## config.mk

```make
export PLATFORM = ihp-sg13g2
export DESIGN_NAME = ttl_parity_frame_receiver
export DESIGN_NICKNAME = d
export VERILOG_FILES = /design/src/rtl/ttl_parity_frame_receiver_pkg.sv /design/src/rtl/ttl_parity_frame_receiver_parity_tree.sv /design/src/rtl/ttl_parity_frame_receiver.sv
export SDC_FILE = /design/constraint.sdc
export NUM_CORES = 1
export LEC_CHECK = 0
export BUFFER_PORTS_ARGS = -buffer_cell sg13g2_buf_2
export CAP_MARGIN = 20
export CORE_MARGIN = 25
export CORE_UTILIZATION = 45
export CTS_CLUSTER_SIZE = 6
export DETAILED_ROUTE_END_ITERATION = 12
export HOLD_SLACK_MARGIN = 0.1
export PLACE_DENSITY = 0.64
export SKIP_CTS_REPAIR_TIMING = 1
export SYNTH_ARGS = -nofsm -noshare
export SYNTH_HDL_FRONTEND = slang
export SYNTH_HIERARCHICAL = 1
export SYNTH_SLANG_ARGS = --single-unit
```

## constraint.sdc

```tcl
create_clock -name clk -period 1.8 [get_ports clk]
set_input_delay 0.18 -clock clk [delete_from_list [all_inputs] [get_ports clk]]
set_output_delay 0.18 -clock clk [all_outputs]
set_load 0.05 [all_outputs]
```

## src/rtl/ttl_parity_frame_receiver_pkg.sv

```systemverilog
// Shared types and line-level constants for the serial parity frame receiver.
package ttl_parity_frame_receiver_pkg;

  typedef enum logic [1:0] {
    IDLE   = 2'd0,
    DATA   = 2'd1,
    PARITY = 2'd2,
    STOP   = 2'd3
  } state_t;

  localparam logic START_BIT = 1'b0;
  localparam logic STOP_BIT  = 1'b1;

endpackage

```

## src/rtl/ttl_parity_frame_receiver_parity_tree.sv

```systemverilog
// Combinational reduction XOR: odd is 1 when the word holds an odd number of ones.
module ttl_parity_frame_receiver_parity_tree #(
  parameter int DATA_WIDTH = 8
) (
  input  logic [DATA_WIDTH-1:0] data,
  output logic                  odd
);

  assign odd = ^data;

endmodule

```

## src/rtl/ttl_parity_frame_receiver.sv

```systemverilog
// Strobe-qualified serial frame receiver: start, DATA_WIDTH bits LSB-first, parity, stop.
// Commits the word with parity/framing flags and a one-cycle q_valid pulse.
module ttl_parity_frame_receiver
  import ttl_parity_frame_receiver_pkg::*;
#(
  parameter int DATA_WIDTH = 8
) (
  input  logic                  clk,
  input  logic                  clr_n,
  input  logic                  ser,
  input  logic                  ser_valid,
  input  logic                  odd_sel,
  input  logic                  abort,
  output logic [DATA_WIDTH-1:0] q,
  output logic                  q_valid,
  output logic                  perr,
  output logic                  ferr,
  output logic                  busy,
  output state_t                dbg_state
);

  localparam int CW = (DATA_WIDTH > 1) ? $clog2(DATA_WIDTH) : 1;
  localparam logic [CW-1:0] LAST = CW'(DATA_WIDTH - 1);

  // ser is consumed on every clk edge where ser_valid=1; there is no back-pressure,
  // and q_valid is a single-cycle pulse that the consumer must catch.
  state_t                state;
  logic [CW-1:0]         cnt;
  logic [DATA_WIDTH-1:0] shreg;
  logic                  pbit;
  logic                  odd_lat;
  logic                  data_odd;

  ttl_parity_frame_receiver_parity_tree #(
    .DATA_WIDTH (DATA_WIDTH)
  ) u_parity_tree (
    .data (shreg),
    .odd  (data_odd)
  );

  always_ff @(posedge clk or negedge clr_n) begin
    if (!clr_n) begin
      state   <= IDLE;
      cnt     <= '0;
      shreg   <= '0;
      pbit    <= 1'b0;
      odd_lat <= 1'b0;
      q       <= '0;
      q_valid <= 1'b0;
      perr    <= 1'b0;
      ferr    <= 1'b0;
      busy    <= 1'b0;
    end else begin
      q_valid <= 1'b0;
      // Abort overrides any sample in the same edge, including the stop bit.
      if (abort) begin
        state <= IDLE;
        cnt   <= '0;
        busy  <= 1'b0;
      end else if (ser_valid) begin
        case (state)
          IDLE: begin
            if (ser == START_BIT) begin
              state <= DATA;
              cnt   <= '0;
              busy  <= 1'b1;
            end
          end
          DATA: begin
            shreg[cnt] <= ser;
            if (cnt == LAST) begin
              state <= PARITY;
              cnt   <= '0;
            end else begin
              cnt <= cnt + 1'b1;
            end
          end
          PARITY: begin
            pbit    <= ser;
            odd_lat <= odd_sel;
            state   <= STOP;
          end
          STOP: begin
            q       <= shreg;
            perr    <= ((data_odd ^ pbit) != odd_lat);
            ferr    <= (ser != STOP_BIT);
            q_valid <= 1'b1;
            state   <= IDLE;
            busy    <= 1'b0;
          end
          default: begin
            state <= IDLE;
            cnt   <= '0;
            busy  <= 1'b0;
          end
        endcase
      end
    end
  end

  assign dbg_state = state;

endmodule
```

==> impl_metrics.tcl, run 1 <==
set metrics [dict create \
    status "completed" \
    period_share 0.558 \
    place_area_um2 2490 \
    synth_xor_area_frac 0.0567 \
    overflow 0 \
    setup_viol 0 \
    synthDistinctLibCells 20 \
    stdcell_count 141 \
    path_max_fanout 6 \
    io_pins 20 \
    cpLargestDelayFamily "simple AND/OR/NAND/NOR gates" \
    ir_worst_vdd_v 0.00189 \
    vias 861 \
    hold_class "primary input to asynchronous set/reset pin" \
    max_freq_mhz 995 \
    synth-seq-area-share 0.574 \
    port_buffers 19 \
    avgSynthCellArea_um2 20.9 \
    clkTransAtPathRegs_ns 0.05 \
    critical_path_required_ns 1.88 \
    dp_hpwl_um 2880 \
    fin_worst_hold_slack_ns 0.166 \
    drc 0 \
    fin_tns_setup_ns 0 \
    grt_util_all_layers 0.0367 \
    num_rows 18 \
    leakage_nw 154 \
    wirelength_um 3600 \
    die_h_um 122 \
    slew_violations 0 \
    die_area_um2 14800 \
    cp.arrival_ns 1.09 \
    critical_path.startpoint "dbg_state[1]" \
    dp_cells 135 \
    initial_core_util 0.476 \
    root_buffer "buf_4" \
    p_per_area_nw_per_um2 439 \
    max-clock-path-buffers 2 \
    cts.sinks 27 \
    synthSimpleGateAreaFrac 0.149 \
    synth_top_cell_by_area "dfrbpq_1" \
    ys_warn_count 4 \
    startpoint_type "register" \
    ys_ff_latch 27 \
    syn-num-nets 116 \
    antenna_found_initial 0 \
    final_hold_viol_count 0 \
    area_growth_pct 11.7 \
    synth_top_area_frac 0.574 \
    fin_crit_ns 1.01 \
    syn_area_um2 2300 \
    ant_nets 0 \
    p_total_mw 1.13 \
    critPathMaxStageDelay_ns 0.25 \
    synth.top_cells.by_count "dfrbpq_1, mux2_1, nand2_1, xnor2_1" \
    antenna_cells 0 \
    tightest_slew_ns 0.204 \
    critPathSlowestCell "and3_1" \
    synth.most_common_cell "dfrbpq_1" \
    cts.htree.levels 2 \
    r2r_cells 3 \
    gp_congestion 0.472 \
    coreArea_um2 4830 \
    drt_pass1_iterations 4 \
    worstSetupPathType "register to register" \
    r2r_start "dbg_state[1]" \
    synth_comb_area_leader "multiplexers" \
    grt_max_degree 9 \
    relSlewSlack 0.918 \
    viasPerCell 6.11 \
    nWellTaps 0 \
    syn_inst 110 \
    final_area_um2 2570 \
    path_cells "and3_1 > buf_1 > mux2_1" \
    drive_gt1_frac 0.184 \
    wl_per_cell_um 25.5 \
    cts_tree "built" \
    crit_path_end_kind "register" \
    cts-buffers-inserted 5 \
    drv_fanout 0 \
    synthTopCellsByArea "dfrbpq_1, mux2_1, xnor2_1" \
    rsz0062_at_grt "false" \
    rrSetupSlack_ns 0.79 \
    drtIter0Drc 92 \
    synth_ff_type "dfrbpq_1" \
    synth.mux.area_fraction 0.150 \
    fillers 265 \
    die_w_um 122 \
    grt_pass1_wl_um 5800 \
    reg2reg_to "q[7]" \
    cp_num_buf_inv 1 \
    synth-compound-area-share 0.0433 \
    grt_pass1_vias 890 \
    clkLatencyLatePin_ns 0.19 \
    max_cap_viol_count 0 \
    fin_skew_ns 0.00385 \
    layout.nets 148 \
]
worst reg2reg max path, stage delays in order (launching register included):
cell and delay (ns):
dfrbpq_1 0.24, and3_1 0.25, buf_1 0.21, mux2_1 0.20
per-stage QoR:
stage,worst slack (ns),utilization
2_1_floorplan,0.680,-
3_3_place_gp,0.643,0.516
3_5_place_dp,0.592,0.516
4_1_cts,0.774,0.532
5_1_grt,0.679,0.532
6_report,0.795,0.532
worst max-delay path by stage:
stage | endpoint | slack, ns | depth (start not counted)
CTS | q[7] | 0.77 | 3
finish | q[7] | 0.79 | 3
detailed placement | q[7] | 0.59 | 5
global placement | q[3] | 0.64 | 5
global route | shreg[7] | 0.68 | 5
floorplan | shreg[2] | 0.68 | 4
flip-flops by register name, summed over array words and instances (netlist names):
signal,flops
perr,1
cnt,3
dbg_state,2
odd_lat,1
ferr,1
shreg,8
q,8
busy,1
pbit,1
q_valid,1
kinds of logic (layout without fill, tap and decap cells):
| group | count (synthesis) | after routing |
|---|---|---|
| flops | 27 | 27 |
| buf+inv | 6 | 37 |
| simple gates | 38 | 38 |
| mux | 19 | 19 |
| xor+xnor | 9 | 9 |
| compound gates | 11 | 11 |
routing by layer:
layer / global-route usage / part of all wire / wire (µm)
Metal2: 0.0984 / 0.56 / 2020
Metal5: 0 / 0 / 0
Metal3: 0.0538 / 0.42 / 1500
Metal4: 0 / 0.022 / 80
where the power goes:
group	switching [mW]	internal, mW
clock network	0.122	0.104
logic	0.0418	0.0295
registers	0.00750	0.825
total	0.171	0.959
placed cells by master (no fill, tap or decap):
| cell | n |
|---|---|
| buf_1 | 9 |
| buf_2 | 19 |
| buf_4 | 5 |
| a21oi_1 | 6 |
| xnor2_1 | 8 |
| nand2_1 | 8 |
| dfrbpq_1 | 27 |
| nand2b_1 | 3 |
| and3_1 | 3 |
| nor3_1 | 6 |
| xor2_1 | 1 |
| nand3b_1 | 1 |
| o21ai_1 | 5 |
| nor2b_1 | 3 |
| mux2_1 | 19 |
| nor2_1 | 6 |
| nand4_1 | 1 |
| nor2b_2 | 2 |
| inv_1 | 4 |
| nand3_1 | 5 |
cell type report:
class,instances,area [µm²],share of cell area
Multi-Input combinational cell,77,918,0.357
Clock buffer,5,72.6,0.0282
Sequential cell,27,1320,0.514
Inverter,3,16.3,0.00635
Clock inverter,1,5.44,0.00212
Timing Repair Buffer,28,238,0.0924
Power figures use the tool's default switching activity.
==> run 2: changes to the inputs <==
- ABC_AREA: unset -> 1
- PLACE_DENSITY: 0.64 -> 0.66
- clock period: 1.8 -> 0.82 ns (I/O delays scaled with it)
==> run 2 against run 1 <==
The run now ends with negative setup slack unresolved; hold slack worse by 0.037 ns; final cell count is 48% higher; design area is 23% higher; clock-buffer cell count is 1 higher; largest power group unchanged; via count is 33% higher; critical path type unchanged.
==> impl_metrics.tcl, run 2 <==
set metrics [dict create \
    status "finished with violations" \
    violations "negative setup slack" \
    viasPerCell 5.49 \
    path_max_fanout 2 \
    cts_tree "built" \
    gp_congestion 0.489 \
    synth_ff_type "dfrbpq_1" \
    cts.sinks 27 \
    drc 0 \
    final_hold_viol_count 0 \
    num_rows 19 \
    slew_violations 0 \
    antenna_cells 0 \
    initial_core_util 0.471 \
    pwr-share-comb 0.328 \
    root_buffer "buf_4" \
    antenna_found_initial 0 \
    port_buffers 19 \
    internal-power_mw 3.03 \
    ir_worst_vdd_v 0.0124 \
    dp_hpwl_um 3350 \
    clkLatencyLatePin_ns 0.20 \
    area_growth_pct 27.7 \
    layout.nets 214 \
    nWellTaps 0 \
    leakage_nw 149 \
    critical_path_required_ns 0.89 \
    synth_top_cell_by_area "dfrbpq_1" \
    final_common_cell "nand2_1" \
    overflow 0 \
    io_pins 20 \
    ant_nets 0 \
    synth.top_cells.by_count "nand2_1, dfrbpq_1, nand3_1, mux2_1" \
    postLayoutCoreUtil 0.602 \
    grt_pass1_wl_um 6690 \
    fillers 287 \
    synth.most_common_cell "nand2_1" \
    startpoint_type "register" \
    clkPwrFrac 0.123 \
    grt_max_degree 9 \
    syn_inst 147 \
    wirelength_um 4520 \
    critical_path.startpoint "shreg[2]" \
    coreArea_um2 5270 \
    max_cap_viol_count 0 \
    wl_metal3_um 1840 \
    crit_path_end_kind "register" \
    cts-buffers-inserted 5 \
    drv_fanout 0 \
    worstSetupPathType "register to register" \
    p_sw_frac 0.287 \
    setup_viol 23 \
    period_share 1.25 \
    synth-seq-area-share 0.532 \
    p_seq_frac 0.550 \
    layout_common_cells "nand2_1, buf_2, buf_1" \
    r2r_start "shreg[2]" \
    relSlewSlack 0.931 \
    hold_class "primary input to asynchronous set/reset pin" \
    ys_ff_latch 27 \
    wl_per_cell_um 21.7 \
    fin_crit_ns 1.02 \
    die_h_um 124 \
    p_sw_mw 1.22 \
    grt_util_all_layers 0.0386 \
    metal2Wirelength_um 2540 \
    fin_skew_ns 0.00645 \
    metal4_length_um 138 \
    ys_warn_count 4 \
    max_freq_mhz 976 \
    drive_gt1_frac 0.332 \
    synthTopCellsByArea "dfrbpq_1, nand2_1, mux2_1" \
    die_area_um2 15500 \
    fin_ws_ns -0.205 \
    max-clock-path-buffers 2 \
    syn_area_um2 2490 \
    p_per_area_nw_per_um2 1340 \
    drtIter0Drc 76 \
    clkTransAtPathRegs_ns 0.05 \
    syn-num-nets 153 \
    die_w_um 124 \
    rsz0062_at_grt "true" \
    grt_pass1_vias 1144 \
    cp.arrival_ns 1.10 \
    synthDistinctLibCells 22 \
    tightest_slew_ns 0.173 \
    dp_slack_ns -0.182 \
    reg_top3 "q x8, shreg x8, cnt x3" \
    avgSynthCellArea_um2 16.9 \
    cts.htree.levels 2 \
    drt_pass1_iterations 4 \
    vias 1141 \
    rrSetupSlack_ns -0.20 \
    synth_top_area_frac 0.532 \
]
run 2: metrics by stage:
step / area, µm² / hold slack [ns] / instances / power, mW / setup TNS [ns]
after floorplan: 2520 / 0.179 / 147 / 3.12 / -0.711
after global placement: 2840 / 0.274 / 190 / 3.43 / -0.326
after detailed placement: 2840 / 0.281 / 190 / 3.47 / -0.498
after CTS: 2930 / 0.0755 / 197 / 3.99 / -0.504
after global routing: 3180 / 0.125 / 208 / 4.47 / -2.24
final: 3180 / 0.128 / 208 / 4.25 / -0.849
run 2: kinds of logic after synthesis:
| family | Yosys count | synth area share |
|---|---|---|
| xor gates and xnor gates | 11 | 0.0642 |
| AOI/OAI and AO/OA | 5 | 0.0182 |
| buffers and inverters | 13 | 0.0460 |
| muxes | 9 | 0.0657 |
| DFF | 27 | 0.532 |
| and+or+nand+nor | 82 | 0.274 |
run 2: layout make-up:
| class | count | area (µm²) | area share |
|---|---|---|---|
| clock inverters | 1 | 5.44 | 0.00171 |
| inverters | 9 | 68.9 | 0.0217 |
| repair buffers | 58 | 568 | 0.179 |
| clock buffers | 6 | 79.8 | 0.0251 |
| flip-flops and latches | 27 | 1340 | 0.422 |
| multi-input cells | 107 | 1110 | 0.351 |
run 2: path summary, 6_finish.rpt:
kind                                 to  cells past startpoint
max                                perr                      7
min                        dbg_state[0]                      1
max reg2reg                        perr                      7
min reg2reg                        busy                      2
max in group asynchronous          q[5]                      2
min in group clk               shreg[6]                      5
run 2: worst max-delay path, cell delays in order (launching register included):
cell and delay, ns:
dfrbpq_2 0.20, xor2_1 0.15, xor2_1 0.15, nand2_1 0.07, nand2_2 0.04, xnor2_1 0.10
xor2_1 0.12, a21oi_1 0.08
run 2: power by group through the flow:
| stage | combinational (mW) | clock [mW] | sequential (mW) |
|---|---|---|---|
| 2_1_floorplan | 0.544 | 0 | 2.58 |
| 3_3_place_gp | 1.09 | 0 | 2.35 |
| 3_5_place_dp | 1.12 | 0 | 2.36 |
| 4_1_cts | 1.12 | 0.543 | 2.33 |
| 5_1_grt | 1.52 | 0.590 | 2.35 |
| 6_report | 1.39 | 0.520 | 2.33 |
run 2: metal layers:
metal / track usage / vias up / share of wire
Metal5: 0 / - / 0
Metal4: 0 / 0 / 0.031
Metal3: 0.0627 / 26 / 0.41
Metal2: 0.0954 / 488 / 0.56
Metal1: - / 627 / -
==> run 3: changes to the inputs <==
- SKIP_LAST_GASP: unset -> 1
==> run 3 against run 2 <==
The flow still finishes with violations (negative setup slack); non-clock buffer count stayed put; power unchanged; clock skew did not move; wire length unchanged; sequential share of layout area unchanged; flip-flop and latch count stayed put; clock power about the same; first-iteration DRC count is 28% higher; critical endpoint unchanged; largest cell class unchanged; largest power group unchanged; highest routed layer unchanged.
==> impl_metrics.tcl, run 3 (same netlist as run 2, synthesis figures left out) <==
set metrics [dict create \
    die_area_um2 15500 \
    drt_pass1_iterations 4 \
    fin_skew_ns 0.00645 \
    clkTransAtPathRegs_ns 0.05 \
    overflow 0 \
    root_buffer "buf_4" \
    wirelength_um 4520 \
    slew_violations 0 \
    antenna_found_initial 0 \
    fin_ws_ns -0.205 \
    coreArea_um2 5270 \
    fillers 287 \
    tightest_slew_ns 0.173 \
    ir_worst_vdd_v 0.0124 \
    critPathMaxStageDelay_ns 0.20 \
    nWellTaps 0 \
    rsz0062_at_grt "true" \
    max_cap_viol_count 0 \
    final_hold_viol_count 0 \
    wl_metal3_um 1840 \
    cp_num_buf_inv 0 \
    p_sw_frac 0.287 \
    violations "negative setup slack" \
    gp_congestion 0.489 \
    status "finished with violations" \
    cpLargestDelayFamily "XOR/XNOR gates" \
    postLayoutCoreUtil 0.602 \
    dp_cells 190 \
    worstSetupPathType "register to register" \
    p_seq_frac 0.550 \
    period_share 1.25 \
    clkLatencyLatePin_ns 0.20 \
    internal-power_mw 3.03 \
    dp_hpwl_um 3350 \
    ant_nets 0 \
    vias 1141 \
    startpoint_type "register" \
    grt_util_all_layers 0.0386 \
    cts_tree "built" \
    layout_common_cells "nand2_1, buf_2, buf_1" \
    io_pins 20 \
    metal2Wirelength_um 2540 \
    cts.htree.levels 2 \
    stdcell_count 208 \
    antenna_cells 0 \
    max-clock-path-buffers 2 \
    max_freq_mhz 976 \
    setup_viol 23 \
    drv_fanout 0 \
    initial_core_util 0.471 \
    leakage_nw 149 \
    grt_pass1_vias 1144 \
    fin_tns_setup_ns -0.849 \
    register_area_um2 1340 \
    p_sw_mw 1.22 \
    drive_gt1_frac 0.332 \
    viasPerCell 5.49 \
    die_h_um 124 \
    reg_top3 "q x8, shreg x8, cnt x3" \
    fin_crit_ns 1.02 \
    path_cells "xor2_1 > xor2_1 > nand2_1 > nand2_2 > xnor2_1 > xor2_1 > a21oi_1" \
    cts.sinks 27 \
    grt_max_degree 9 \
    critPathSlowestCell "dfrbpq_2" \
    grt_pass1_wl_um 6690 \
    final_common_cell "nand2_1" \
    multi_input_area_um2 1110 \
    area_growth_pct 27.7 \
    cts-buffers-inserted 5 \
    pwr-share-comb 0.328 \
    crit_path_end_kind "register" \
    relSlewSlack 0.931 \
    clkPwrFrac 0.123 \
    p_per_area_nw_per_um2 1340 \
    drc 0 \
    cpMostUsedCell "xor2_1" \
    layout.nets 214 \
    port_buffers 19 \
    die_w_um 124 \
    hold_class "primary input to asynchronous set/reset pin" \
    metal4_length_um 138 \
    wl_per_cell_um 21.7 \
    num_rows 19 \
    drtIter0Drc 97 \
    path_max_fanout 2 \
    critical_path_required_ns 0.89 \
    cp.arrival_ns 1.10 \
]
[run 3: power by group through the flow]
stage / Clock, mW / Sequential [mW] / Combinational [mW]
6_report: 0.520 / 2.33 / 1.39
2_1_floorplan: 0 / 2.58 / 0.544
3_3_place_gp: 0 / 2.35 / 1.09
3_5_place_dp: 0 / 2.36 / 1.12
5_1_grt: 0.590 / 2.35 / 1.52
4_1_cts: 0.543 / 2.33 / 1.12
[run 3: metrics by stage]
| stage | cell area [µm²] | setup WS (ns) | hold WS (ns) | power, mW |
|---|---|---|---|---|
| 2_1_floorplan | 2520 | -0.0980 | 0.179 | 3.12 |
| 3_3_place_gp | 2840 | -0.139 | 0.274 | 3.43 |
| 3_5_place_dp | 2840 | -0.182 | 0.281 | 3.47 |
| 4_1_cts | 2930 | -0.202 | 0.0755 | 3.99 |
| 5_1_grt | 3180 | -0.297 | 0.125 | 4.47 |
| 6_report | 3180 | -0.205 | 0.128 | 4.25 |
[run 3: layer usage]
metal | global-route usage | share of wire | vias up
Metal5 | 0 | 0 | -
Metal4 | 0 | 0.031 | 0
Metal3 | 0.0627 | 0.41 | 26
Metal2 | 0.0954 | 0.56 | 488
Metal1 | - | - | 627
[run 3: worst register-to-register path, stage by stage (launching register included)]
cell and delay (ns):
dfrbpq_2 0.20, xor2_1 0.15, xor2_1 0.15, nand2_1 0.07, nand2_2 0.04, xnor2_1 0.10, xor2_1 0.12, a21oi_1 0.08
[run 3: final timing paths]
check	slack [ns]	cells past startpoint	endpoint	from
max	-0.20	7	perr	shreg[2]
min	0.13	1	dbg_state[0]	clr_n
max reg2reg	-0.20	7	perr	shreg[2]
min reg2reg	0.30	2	busy	busy
max in group asynchronous	0.48	2	q[5]	clr_n
min in group clk	0.17	5	shreg[6]	ser_valid
[run 3: cell type report]
| type | count | area share |
|---|---|---|
| clock buffers | 6 | 0.0251 |
| clock inverters | 1 | 0.00171 |
| inverters | 9 | 0.0217 |
| multi-input cells | 107 | 0.351 |
| flip-flops and latches | 27 | 0.422 |
| repair buffers | 58 | 0.179 |
